===== src/rtl/inta_sequencer_if.sv =====
// Signal bundle between the 8259 PIC / CPU core and the INTA acknowledge sequencer.
interface inta_sequencer_if;
  logic       int_req;
  logic       if_en;
  logic [7:0] data_in;
  logic       inta_n;
  logic       lock_n;
  logic [7:0] vec;
  logic       vec_valid;
  logic       vec_ready;
  logic       busy;

  modport master (
    output int_req, if_en, data_in, vec_ready,
    input  inta_n, lock_n, vec, vec_valid, busy
  );

  modport slave (
    input  int_req, if_en, data_in, vec_ready,
    output inta_n, lock_n, vec, vec_valid, busy
  );
endinterface


===== src/rtl/inta_sequencer.sv =====
// CPU-side 8259 acknowledge sequencer: two INTA_n pulses, vector capture, valid/ready delivery.
// Optional bus lock during the pulses is enabled by defining INTA_LOCK_EN.
module inta_sequencer #(
  parameter int unsigned PULSE_W = 2,
  parameter int unsigned GAP_W   = 2
) (
  input  logic            clk,
  input  logic            rst_n,
  inta_sequencer_if.slave bus
);
  localparam int unsigned MAX_W = (PULSE_W > GAP_W) ? PULSE_W : GAP_W;
  localparam int unsigned CW    = $clog2(MAX_W) + 1;
  localparam logic [CW-1:0] PULSE_LD = CW'(PULSE_W - 1);
  localparam logic [CW-1:0] GAP_LD   = CW'(GAP_W - 1);

  typedef enum logic [2:0] {
    IDLE,
    PULSE1,
    GAP,
    PULSE2,
    DELIVER
  } state_t;

  state_t        state, state_d;
  logic [CW-1:0] cnt, cnt_d;
  logic          vec_load;
  logic          inta_n_q, inta_n_d;
  logic          lock_n_q, lock_n_d;
  logic          busy_q, busy_d;
  logic          vec_valid_q, vec_valid_d;
  logic [7:0]    vec_q;

  always_comb begin
    state_d  = state;
    cnt_d    = cnt;
    vec_load = 1'b0;
    case (state)
      IDLE: begin
        if (bus.int_req && bus.if_en) begin
          state_d = PULSE1;
          cnt_d   = PULSE_LD;
        end
      end
      PULSE1: begin
        if (cnt == '0) begin
          state_d = GAP;
          cnt_d   = GAP_LD;
        end else begin
          cnt_d = cnt - CW'(1);
        end
      end
      GAP: begin
        if (cnt == '0) begin
          state_d = PULSE2;
          cnt_d   = PULSE_LD;
        end else begin
          cnt_d = cnt - CW'(1);
        end
      end
      PULSE2: begin
        if (cnt == '0) begin
          state_d  = DELIVER;
          cnt_d    = '0;
          vec_load = 1'b1;
        end else begin
          cnt_d = cnt - CW'(1);
        end
      end
      DELIVER: begin
        if (bus.vec_ready) begin
          state_d = IDLE;
        end
      end
      default: begin
        state_d = IDLE;
        cnt_d   = '0;
      end
    endcase
  end

  // Outputs are decoded from the next state so they are registered yet aligned with it.
  always_comb begin
    inta_n_d    = !((state_d == PULSE1) || (state_d == PULSE2));
    busy_d      = (state_d != IDLE);
    vec_valid_d = (state_d == DELIVER);
`ifdef INTA_LOCK_EN
    lock_n_d    = !((state_d == PULSE1) || (state_d == GAP) || (state_d == PULSE2));
`else
    lock_n_d    = 1'b1;
`endif
  end

  always_ff @(posedge clk or negedge rst_n) begin
    if (!rst_n) begin
      state       <= IDLE;
      cnt         <= '0;
      inta_n_q    <= 1'b1;
      lock_n_q    <= 1'b1;
      busy_q      <= 1'b0;
      vec_valid_q <= 1'b0;
      vec_q       <= '0;
    end else begin
      state       <= state_d;
      cnt         <= cnt_d;
      inta_n_q    <= inta_n_d;
      lock_n_q    <= lock_n_d;
      busy_q      <= busy_d;
      vec_valid_q <= vec_valid_d;
      if (vec_load) begin
        vec_q <= bus.data_in;
      end
    end
  end

  assign bus.inta_n    = inta_n_q;
  assign bus.lock_n    = lock_n_q;
  assign bus.busy      = busy_q;
  assign bus.vec_valid = vec_valid_q;
  assign bus.vec       = vec_q;
endmodule


===== src/flat_wrapper.sv =====
// flat-port wrapper written by rule: the top's interface ports become plain ports
module inta_sequencer_flat 
#(
  parameter int unsigned PULSE_W = 2,
  parameter int unsigned GAP_W   = 2
)
  (clk, rst_n, bus_int_req, bus_if_en, bus_data_in, bus_vec_ready, bus_inta_n, bus_lock_n, bus_vec, bus_vec_valid, bus_busy);
  inta_sequencer_if bus_i ();
  input  logic clk;
  input  logic rst_n;
  input wire logic [$bits(bus_i.int_req)-1:0] bus_int_req;
  input wire logic [$bits(bus_i.if_en)-1:0] bus_if_en;
  input wire logic [$bits(bus_i.data_in)-1:0] bus_data_in;
  input wire logic [$bits(bus_i.vec_ready)-1:0] bus_vec_ready;
  output wire logic [$bits(bus_i.inta_n)-1:0] bus_inta_n;
  output wire logic [$bits(bus_i.lock_n)-1:0] bus_lock_n;
  output wire logic [$bits(bus_i.vec)-1:0] bus_vec;
  output wire logic [$bits(bus_i.vec_valid)-1:0] bus_vec_valid;
  output wire logic [$bits(bus_i.busy)-1:0] bus_busy;
  assign bus_i.int_req = bus_int_req;
  assign bus_i.if_en = bus_if_en;
  assign bus_i.data_in = bus_data_in;
  assign bus_i.vec_ready = bus_vec_ready;
  assign bus_inta_n = bus_i.inta_n;
  assign bus_lock_n = bus_i.lock_n;
  assign bus_vec = bus_i.vec;
  assign bus_vec_valid = bus_i.vec_valid;
  assign bus_busy = bus_i.busy;
  inta_sequencer #(.PULSE_W(PULSE_W), .GAP_W(GAP_W)) u_core (.clk(clk), .rst_n(rst_n), .bus(bus_i));
endmodule

===== config.mk =====
export PLATFORM = asap7
export DESIGN_NAME = inta_sequencer_flat
export DESIGN_NICKNAME = d
export VERILOG_FILES = /design/src/rtl/inta_sequencer_if.sv /design/src/rtl/inta_sequencer.sv /design/src/flat_wrapper.sv
export SDC_FILE = /design/constraint.sdc
export NUM_CORES = 1
export LEC_CHECK = 0
export BUFFER_PORTS_ARGS = -buffer_cell BUFx2_ASAP7_75t_R
export CAP_MARGIN = 20
export CORE_MARGIN = 0.5
export CORE_UTILIZATION = 46
export CORNER = TC
export DETAILED_ROUTE_END_ITERATION = 8
export PLACE_DENSITY = 0.75
export SYNTH_ARGS = -nofsm -noshare
export SYNTH_HDL_FRONTEND = slang
export SYNTH_SLANG_ARGS = --single-unit

===== constraint.sdc =====
# times in ps, capacitances in fF
create_clock -name clk -period 210 [get_ports clk]
set_input_delay 21 -clock clk [delete_from_list [all_inputs] [get_ports clk]]
set_output_delay 21 -clock clk [all_outputs]
set_load 0.5 [all_outputs]

==> results of run 1 <==
[routing by layer]
metal / routed length (um) / global-route usage (%) / vias to the layer above
M1: - / - / 340
M3: 100 / 16.8 / 61
M2: 71 / 16.5 / 437
M4: 21 / 3.18 / 19
M7: 0 / 0 / -
M5: 9 / 3.40 / 0
M6: 0 / 0 / 0
[path summary, 6_finish.rpt]
kind	end	from	depth (start not counted)
setup reg to reg	u_core.bus.vec[4]	u_core.cnt[0]	5
hold / removal	u_core.bus.inta_n	rst_n	4
max in group asynchronous	u_core.state[0]	rst_n	5
setup / recovery	u_core.bus.vec[4]	u_core.cnt[0]	5
min in group clk	u_core.bus.vec[1]	bus_data_in[1]	3
hold reg to reg	u_core.bus.vec[7]	u_core.bus.vec[7]	2
[synthesized netlist by cell type]
| library cell | n | share of area [%] |
|---|---|---|
| DFFASRHQNx1 | 15 | 52 |
| INVx1 | 15 | 6.0 |
| NAND2x1 | 12 | 9.5 |
| OA21x2 | 11 | 10 |
| BUFx6f | 3 | 4.0 |
| AND2x2 | 2 | 1.6 |
| AO21x1 | 2 | 1.6 |
| OA211x2 | 2 | 2.1 |
| OR3x1 | 2 | 1.6 |
| AND5x1 | 1 | 1.1 |
| AO32x1 | 1 | 1.1 |
| BUFx12f | 1 | 2.4 |
| BUFx2 | 1 | 0.66 |
| INVx2 | 1 | 0.53 |
| NAND2x2 | 1 | 1.3 |
| NOR2x1 | 1 | 0.80 |
| OR3x2 | 1 | 0.93 |
| OR4x2 | 1 | 1.1 |
| TIEHIx1 | 1 | 0.40 |
| XNOR2x2 | 1 | 1.5 |
[state kept, by name, summed over array words and instances, names as in the netlist]
| signal | count |
|---|---|
| u_core.bus.busy | 1 |
| u_core.bus.inta_n | 1 |
| u_core.bus.vec | 8 |
| u_core.cnt | 2 |
| u_core.state | 3 |
[layout make-up]
cell class	instances	area (um2)	area share, %
sequential	15	5.69	34.9
timing repair buffer	49	3.94	24.2
inverter	16	0.714	4.39
tie	16	0.700	4.30
clock buffer	4	0.423	2.60
multi-input combinational	38	3.83	23.5
tap	34	0.991	6.09
[report_power, final]
| part | switching [W] | internal [W] |
|---|---|---|
| logic | 0.000116 | 0.000182 |
| clock network | 0.0000285 | 0.0000346 |
| registers | 0.0000284 | 0.000144 |
| total | 0.000173 | 0.000361 |
[stage by stage]
step / utilization [%] / instance area [um2] / setup slack, ps / TNS [ps]
after floorplan: - / 11.7 / -17.0 / -18.5
final: 73.8 / 16.3 / 1.50 / 0
after CTS: 72.6 / 16.0 / -0.167 / -0.167
after detailed placement: 65.6 / 14.5 / 1.55 / 0
after global placement: 65.6 / 14.5 / 5.30 / 0
after global routing: 73.8 / 16.3 / -1.65 / -9.20
[critical path, delay by kind of cell, from the launching register on]
kind            cells  cell delay (ps)
flops               1               67
simple gates        3               75
compound gates      1               23
buf+inv             1               25
[repair_timing]
item,CTS,global route
hold endpoints to repair,24,0
pin swaps,2,4
gates resized for setup,1,0
cloned,1,0
hold buffers,13,0
endpoints found under the setup margin,8,9
setup buffers,1,3
[logic make-up (layout without fill, tap and decap cells)]
logic type | after synthesis | in the layout | synth area share, %
AND/OR/NAND/NOR | 21 | 21 | 17.9
flip-flops | 15 | 15 | 51.7
XOR/XNOR | 1 | 1 | 1.46
other | 1 | 16 | 0.398
AO/OA/AOI/OAI | 16 | 16 | 15.0
buffers and inverters | 21 | 69 | 13.5
==> results.md, run 1 <==
* Run status: finished clean
* Worst R2R Setup Slack at 2 ps
* RSZ-0062 raised after global routing: yes
* Flop and latch count out of synthesis at 15
* Required @ worst endpoint at 239 ps
* Chip height at 5.89 um
* Crit-path cells: NAND2x1, OR4x2, BUFx6f, NAND2x1, OA21x2
* Setup Viol. Count Final at 0
* Non-filler cells, final at 172
* Layout area overhead at 48.1%
* Num CTS Buffers at 3
* Minimum clock period at 208 ps
* Wire per inst at 1.18 um
* First-pass GRT wire length at 350 um
* Cells after synthesis at 75
* Sequential share of the synthesized area at 51.7%
* Rows at 17
* Fillers at 109
* Critical path type: reg -> reg
* Post-synthesis instance area at 11.0 um2
* DR vias at 857
* Number of H-tree levels at 1
* Critical path startpoint category: flip-flop
* DRT antenna net count at 0
* Clk_skew at 2.28 ps
* Hold Path Class: in -> async
* Commonest non-fill, non-tap cell in the layout: BUFx2
* Yosys warnings at 1
* Critical path's slowest cell: DFFASRHQNx1
* Slew @ Worst Pin at 62.8 ps
* Gpl congestion at 0.488
* Worst hold margin at 10.3 ps
* Detail Placement HPWL at 139 um
* Worst slew margin at 80.4%
* Clk sinks at 15
* Pins over their slew limit at 0
* TritonCTS clock tree: built
* Layout Nets at 152
* Largest net degree at the start of global routing at 15
* Post-Syn Area per Cell at 0.147 um2
* DRT iter0 DRCs at 4
* Worst stage delay on the critical path at 67 ps
* GR Util All Layers at 8.09%
* Pwr Total at 0.000534 W
* Avg Vias per Cell at 4.98
* Lkg Pwr at 11.5 nW
* Antenna Cells at 0
* Final hold violation count at 0
* Period utilization at 99.3%
* Worst-Skew Late Latency at 43 ps
* Crit path arrival time at 237 ps
* Clk buf depth at 2
* Crit-path most repeated cell: NAND2x1
* CP max FO at 8
* Vias in the first global route at 878
* IO Port Bufs at 23
* DIE AREA at 34.7 um2
* Placed insts at 150
* First drt pass iteration count at 2
* Netlist cell types at 20
* Worst-path clk slew at 27 ps
* Maximum VDD drop at 14.3 mV
* Final WL at 203 um
* Crit end category: flip-flop
* Max Clk Rate at 4800 MHz
* Core area at 22.1 um2
* Root Driver: BUFx2
* Die span in x at 5.89 um
* Initial Utilization at 49.8%
* I/O pins at 25
* Max cap viols at 0
* Layout cell share with drive strength beyond 1 at 53.6%
* PwrDens at 32800 mW/mm2
* DRC Markers at 0
* Total gr overflow at 0
* Most frequent cells in the layout: BUFx2 (39), TIEHIx1 (16), INVx1 (15), DFFASRHQNx1 (15)
No activity file was read; power rests on OpenSTA's default activity.
==> run 2: changes to the inputs <==
- PLACE_DENSITY: 0.75 -> 0.81
- REMOVE_ABC_BUFFERS: not set -> 1
==> results.md, run 2 (synthesized netlist as in run 1, its figures left out) <==
* Run status: finished clean
* Worst-Skew Late Latency at 43 ps
* Crit end category: flip-flop
* Chip height at 5.89 um
* Wire per inst at 1.19 um
* TritonCTS clock tree: built
* Critical path's slowest cell: DFFASRHQNx1
* Sequential cell area at 5.69 um2
* Initial Utilization at 49.8%
* R2r startpoint: u_core.cnt[0]
* Fillers at 106
* Worst slew margin at 81.3%
* Commonest non-fill, non-tap cell in the layout: BUFx2
* Final core utilization at 71.7%
* Max reg flops at 8
* DR vias at 878
* Worst Path Buf+Inv at 1
* DRC Markers at 0
* Antenna Cells at 0
* Required @ worst endpoint at 237 ps
* DIE AREA at 34.7 um2
* Hold Path Class: in -> async
* Final setup margin at 2.25 ps
* Die span in x at 5.89 um
* PwrDens at 31700 mW/mm2
* Rows at 17
* DRT antenna net count at 0
* Number of H-tree levels at 1
* Core area at 22.1 um2
* Critical Path Start: u_core.cnt[0]
* Lkg Pwr at 10.7 nW
* Detail Placement HPWL at 133 um
* GR Util All Layers at 7.73%
* Period utilization at 98.9%
* CP max FO at 9
* Worst stage delay on the critical path at 66 ps
* DRT iter0 DRCs at 0
* Gpl congestion at 0.474
* Num CTS Buffers at 3
* Pre-CTS WS at 4.87 ps
* Root Driver: BUFx2
* Total gr overflow at 0
* Post-CTS Resized at 0
* Avg Vias per Cell at 5.20
* I/O pins at 25
* Most frequent cells in the layout: BUFx2 (41), TIEHIx1 (16), INVx1 (15), DFFASRHQNx1 (15), NAND2x1 (12)
* Multi-input gate area at 3.78 um2
* Layout cell share with drive strength beyond 1 at 51.9%
* Max cap viols at 0
* Max Clk Rate at 4810 MHz
* First-pass GRT wire length at 327 um
* Clk sinks at 15
* Setup Viol. Count Final at 0
* Slew @ Worst Pin at 59.7 ps
* Largest net degree at the start of global routing at 18
* Pins over their slew limit at 0
* Crit path arrival time at 235 ps
* Maximum VDD drop at 10.1 mV
* Minimum clock period at 208 ps
* Clk buf depth at 2
* First drt pass iteration count at 1
* RSZ-0062 raised after global routing: yes
* Layout area overhead at 43.9%
* Crit-path cells: NAND2x1, OR4x2, BUFx6f, NAND2x1, OA21x2
* Critical path startpoint category: flip-flop
* Clk_skew at 2.83 ps
* Top delay family on crit path: simple AND/OR/NAND/NOR gates
* Layout Nets at 149
* Worst-path clk slew at 26 ps
* Final WL at 201 um
* Vias in the first global route at 753
* Final hold violation count at 0
* Crit-path most repeated cell: NAND2x1
* IO Port Bufs at 23
* Critical path type: reg -> reg
-- run 2: stage by stage --
step | total power [W] | hold slack, ps | cells | setup TNS [ps] | area (um2)
6_report | 0.000501 | 11.3 | 169 | 0 | 15.8
2_1_floorplan | 0.000352 | -5.67 | 85 | -169 | 10.9
3_3_place_gp | 0.000436 | 29.6 | 149 | 0 | 14.3
3_5_place_dp | 0.000440 | 29.6 | 149 | 0 | 14.3
4_1_cts | 0.000488 | 0.177 | 165 | 0 | 15.5
5_1_grt | 0.000519 | 9.50 | 169 | -4.04 | 15.8
-- run 2: final timing paths --
| check | end | slack, ps | cells past startpoint |
|---|---|---|---|
| hold / removal | u_core.bus.inta_n | 11 | 4 |
| setup / recovery | u_core.bus.vec[0] | 2 | 5 |
| setup reg to reg | u_core.bus.vec[0] | 2 | 5 |
| max in group asynchronous | u_core.bus.busy | 143 | 5 |
| hold reg to reg | u_core.bus.vec[6] | 70 | 2 |
| min in group clk | u_core.bus.vec[7] | 14 | 3 |
-- run 2: cell type report --
type | instances | share of cell area, %
clock buffer | 4 | 1.84
inverter | 16 | 4.52
multi-input combinational | 38 | 23.9
sequential | 15 | 35.9
tap | 34 | 6.27
tie | 16 | 4.42
timing repair buffer | 46 | 23.1
-- run 2: repair_timing --
action / 4_1_cts / 5_1_grt
hold buffers: 12 / 1
hold endpoints to repair: 23 / 1
setup buffers: 0 / 2
endpoints found under the setup margin: 0 / 9
-- run 2: routing by layer --
metal	global-route usage, %	wire [um]	up-vias
M7	0	0	-
M6	0	0	0
M5	5.04	9	0
M4	2.33	19	19
M3	14.6	107	64
M2	16.7	65	461
M1	-	-	334
-- run 2: tightest hold or removal path, stage by stage --
cell and delay [ps]:
BUFx2 13, BUFx2 15, BUFx2 16, BUFx2 20
-- run 2: report_power, final --
part	switching [W]	internal, W
sequential	0.0000278	0.000145
combinational	0.000112	0.000171
clock	0.0000263	0.0000194
==> run 3: changes to the inputs <==
- CORE_UTILIZATION: 46 -> 51
- PLACE_DENSITY: 0.81 -> 0.85
- clock period: 210 -> 205 ps (I/O delays scaled with it)
==> results.md, run 3 (synthesized netlist as in run 1, its figures left out) <==
* Run status: complete, but fails checks
* Failing checks: negative setup slack
* Rows at 17
* Chip height at 5.64 um
* DR vias at 868
* Crit path arrival time at 236 ps
* Commonest non-fill, non-tap cell in the layout: BUFx2
* Max Clk Rate at 4750 MHz
* Root Driver: BUFx2
* Worst-path clk slew at 27 ps
* Sw Share at 33.0%
* M4 wire len at 16 um
* GRT busiest layer: M3
* Final setup margin at -5.31 ps
* P_sw at 0.000176 W
* Wire per inst at 1.16 um
* Total gr overflow at 0
* CP max FO at 8
* Avg Vias per Cell at 4.99
* M2 Track Usage GR at 18.0%
* Required @ worst endpoint at 231 ps
* DRT antenna net count at 0
* Setup_tns at -22.4 ps
* Period utilization at 103%
* Slew @ Worst Pin at 60.6 ps
* Logic pwr share at 58.0%
* Pint at 0.000358 W
* Part of the power in the clock network at 8.7%
* Multi-input gate area at 3.83 um2
* DRT iter0 DRCs at 5
* Max cap viols at 0
* I/O pins at 25
* Layout cell share with drive strength beyond 1 at 54.3%
* DR WL M3 at 113 um
* Pwr Total at 0.000534 W
* Most frequent cells in the layout: BUFx2 (40), TIEHIx1 (16), INVx1 (15), DFFASRHQNx1 (15), BUFx3 (12)
* Worst slew margin at 81.1%
* First drt pass iteration count at 2
* Critical path type: reg -> reg
* Worst hold margin at 7.83 ps
* Pins over their slew limit at 0
* Critical path startpoint category: flip-flop
* Crit end category: flip-flop
* M4 usage at 2.45%
* Largest net degree at the start of global routing at 15
* First-pass GRT wire length at 332 um
* Layout area overhead at 48.5%
* Clk sinks at 15
* Non-filler cells, final at 174
* Hold Path Class: in -> async
* M3 Use GR at 20.0%
* Fillers at 105
* Num CTS Buffers at 3
* Die span in x at 5.64 um
* Gpl congestion at 0.474
* Final hold violation count at 0
* Layout Nets at 154
* IO Port Bufs at 23
* Core area at 21.1 um2
* Maximum VDD drop at 13.8 mV
* Initial Utilization at 52.2%
* Clk_skew at 3.27 ps
* Detail Placement HPWL at 147 um
* Sequential cell area at 5.69 um2
* TritonCTS clock tree: built
* Antenna Cells at 0
* DRC Markers at 0
* Lkg Pwr at 11.6 nW
* PwrDens at 32700 mW/mm2
* Final core utilization at 77.5%
* Number of H-tree levels at 1
* RSZ-0062 raised after global routing: yes
* M2 wire length at 63 um
* GR Util All Layers at 9.07%
* Setup Viol. Count Final at 9
* Max reg flops at 8
* Minimum clock period at 210 ps
* Worst-Skew Late Latency at 42 ps
* Register share of total power at 33.4%
* DIE AREA at 31.8 um2
* Final WL at 201 um
* Placed insts at 150
* Clk buf depth at 2
* Vias in the first global route at 832
## run 3: changes by cell type in the layout (fill, tap and decap cells not counted), sizes merged
| cell | change |
|---|---|
| BUF | +5 |
## run 3: area by class of cell
class / count / area share, %
flip-flops and latches: 15 / 34.8
repair buffers: 51 / 25.2
multi-input cells: 38 / 23.5
well taps: 34 / 6.07
inverters: 16 / 4.38
tie cells: 16 / 4.29
clock buffers: 4 / 1.79
## run 3: worst paths after layout
path	end	start	cells past startpoint	slack (ps)
max in group asynchronous	u_core.state[1]	rst_n	5	141
min in group clk	u_core.bus.vec[7]	bus_data_in[7]	3	14
max	u_core.bus.vec[0]	u_core.state[2]	5	-5
min reg2reg	u_core.bus.vec[6]	u_core.bus.vec[6]	2	70
max reg2reg	u_core.bus.vec[0]	u_core.state[2]	5	-5
min	u_core.bus.inta_n	rst_n	4	8
## run 3: per-layer routing
metal  vias up  share of wire [%]
M6           0                  0
M5           0                4.0
M7           -                  0
M2         452                 31
M3          54                 56
M4          18                8.0
M1         344                  -
## run 3: timing repair
item / CTS / global route
pin swaps: 2 / 1
hold buffers: 13 / 0
cloned: 1 / 0
setup endpoints to repair: 9 / 9
resized for setup: 1 / 1
hold endpoints to repair: 24 / 0
setup buffers: 4 / 2
## run 3: worst max-delay path, stage by stage, from the launching register on
cell,delay (ps)
DFFASRHQNx1,69
INVx2,13
OR4x2,49
BUFx6f,25
NAND2x1,12
OA21x2,23
## run 3: stage by stage
stage	setup WS, ps	cell area [um2]
5_1_grt	-8.52	16.3
2_1_floorplan	-24.9	10.9
3_5_place_dp	-0.722	14.4
6_report	-5.31	16.3
4_1_cts	-0.261	16.1
3_3_place_gp	4.10	14.4
## run 3: power by group through the flow
stage	Sequential [W]	Combinational, W	Clock, W
6_report	0.000178	0.000310	0.0000463
5_1_grt	0.000181	0.000324	0.0000494
4_1_cts	0.000177	0.000299	0.0000462
3_5_place_dp	0.000180	0.000278	0
3_3_place_gp	0.000178	0.000272	0
2_1_floorplan	0.000190	0.000170	0
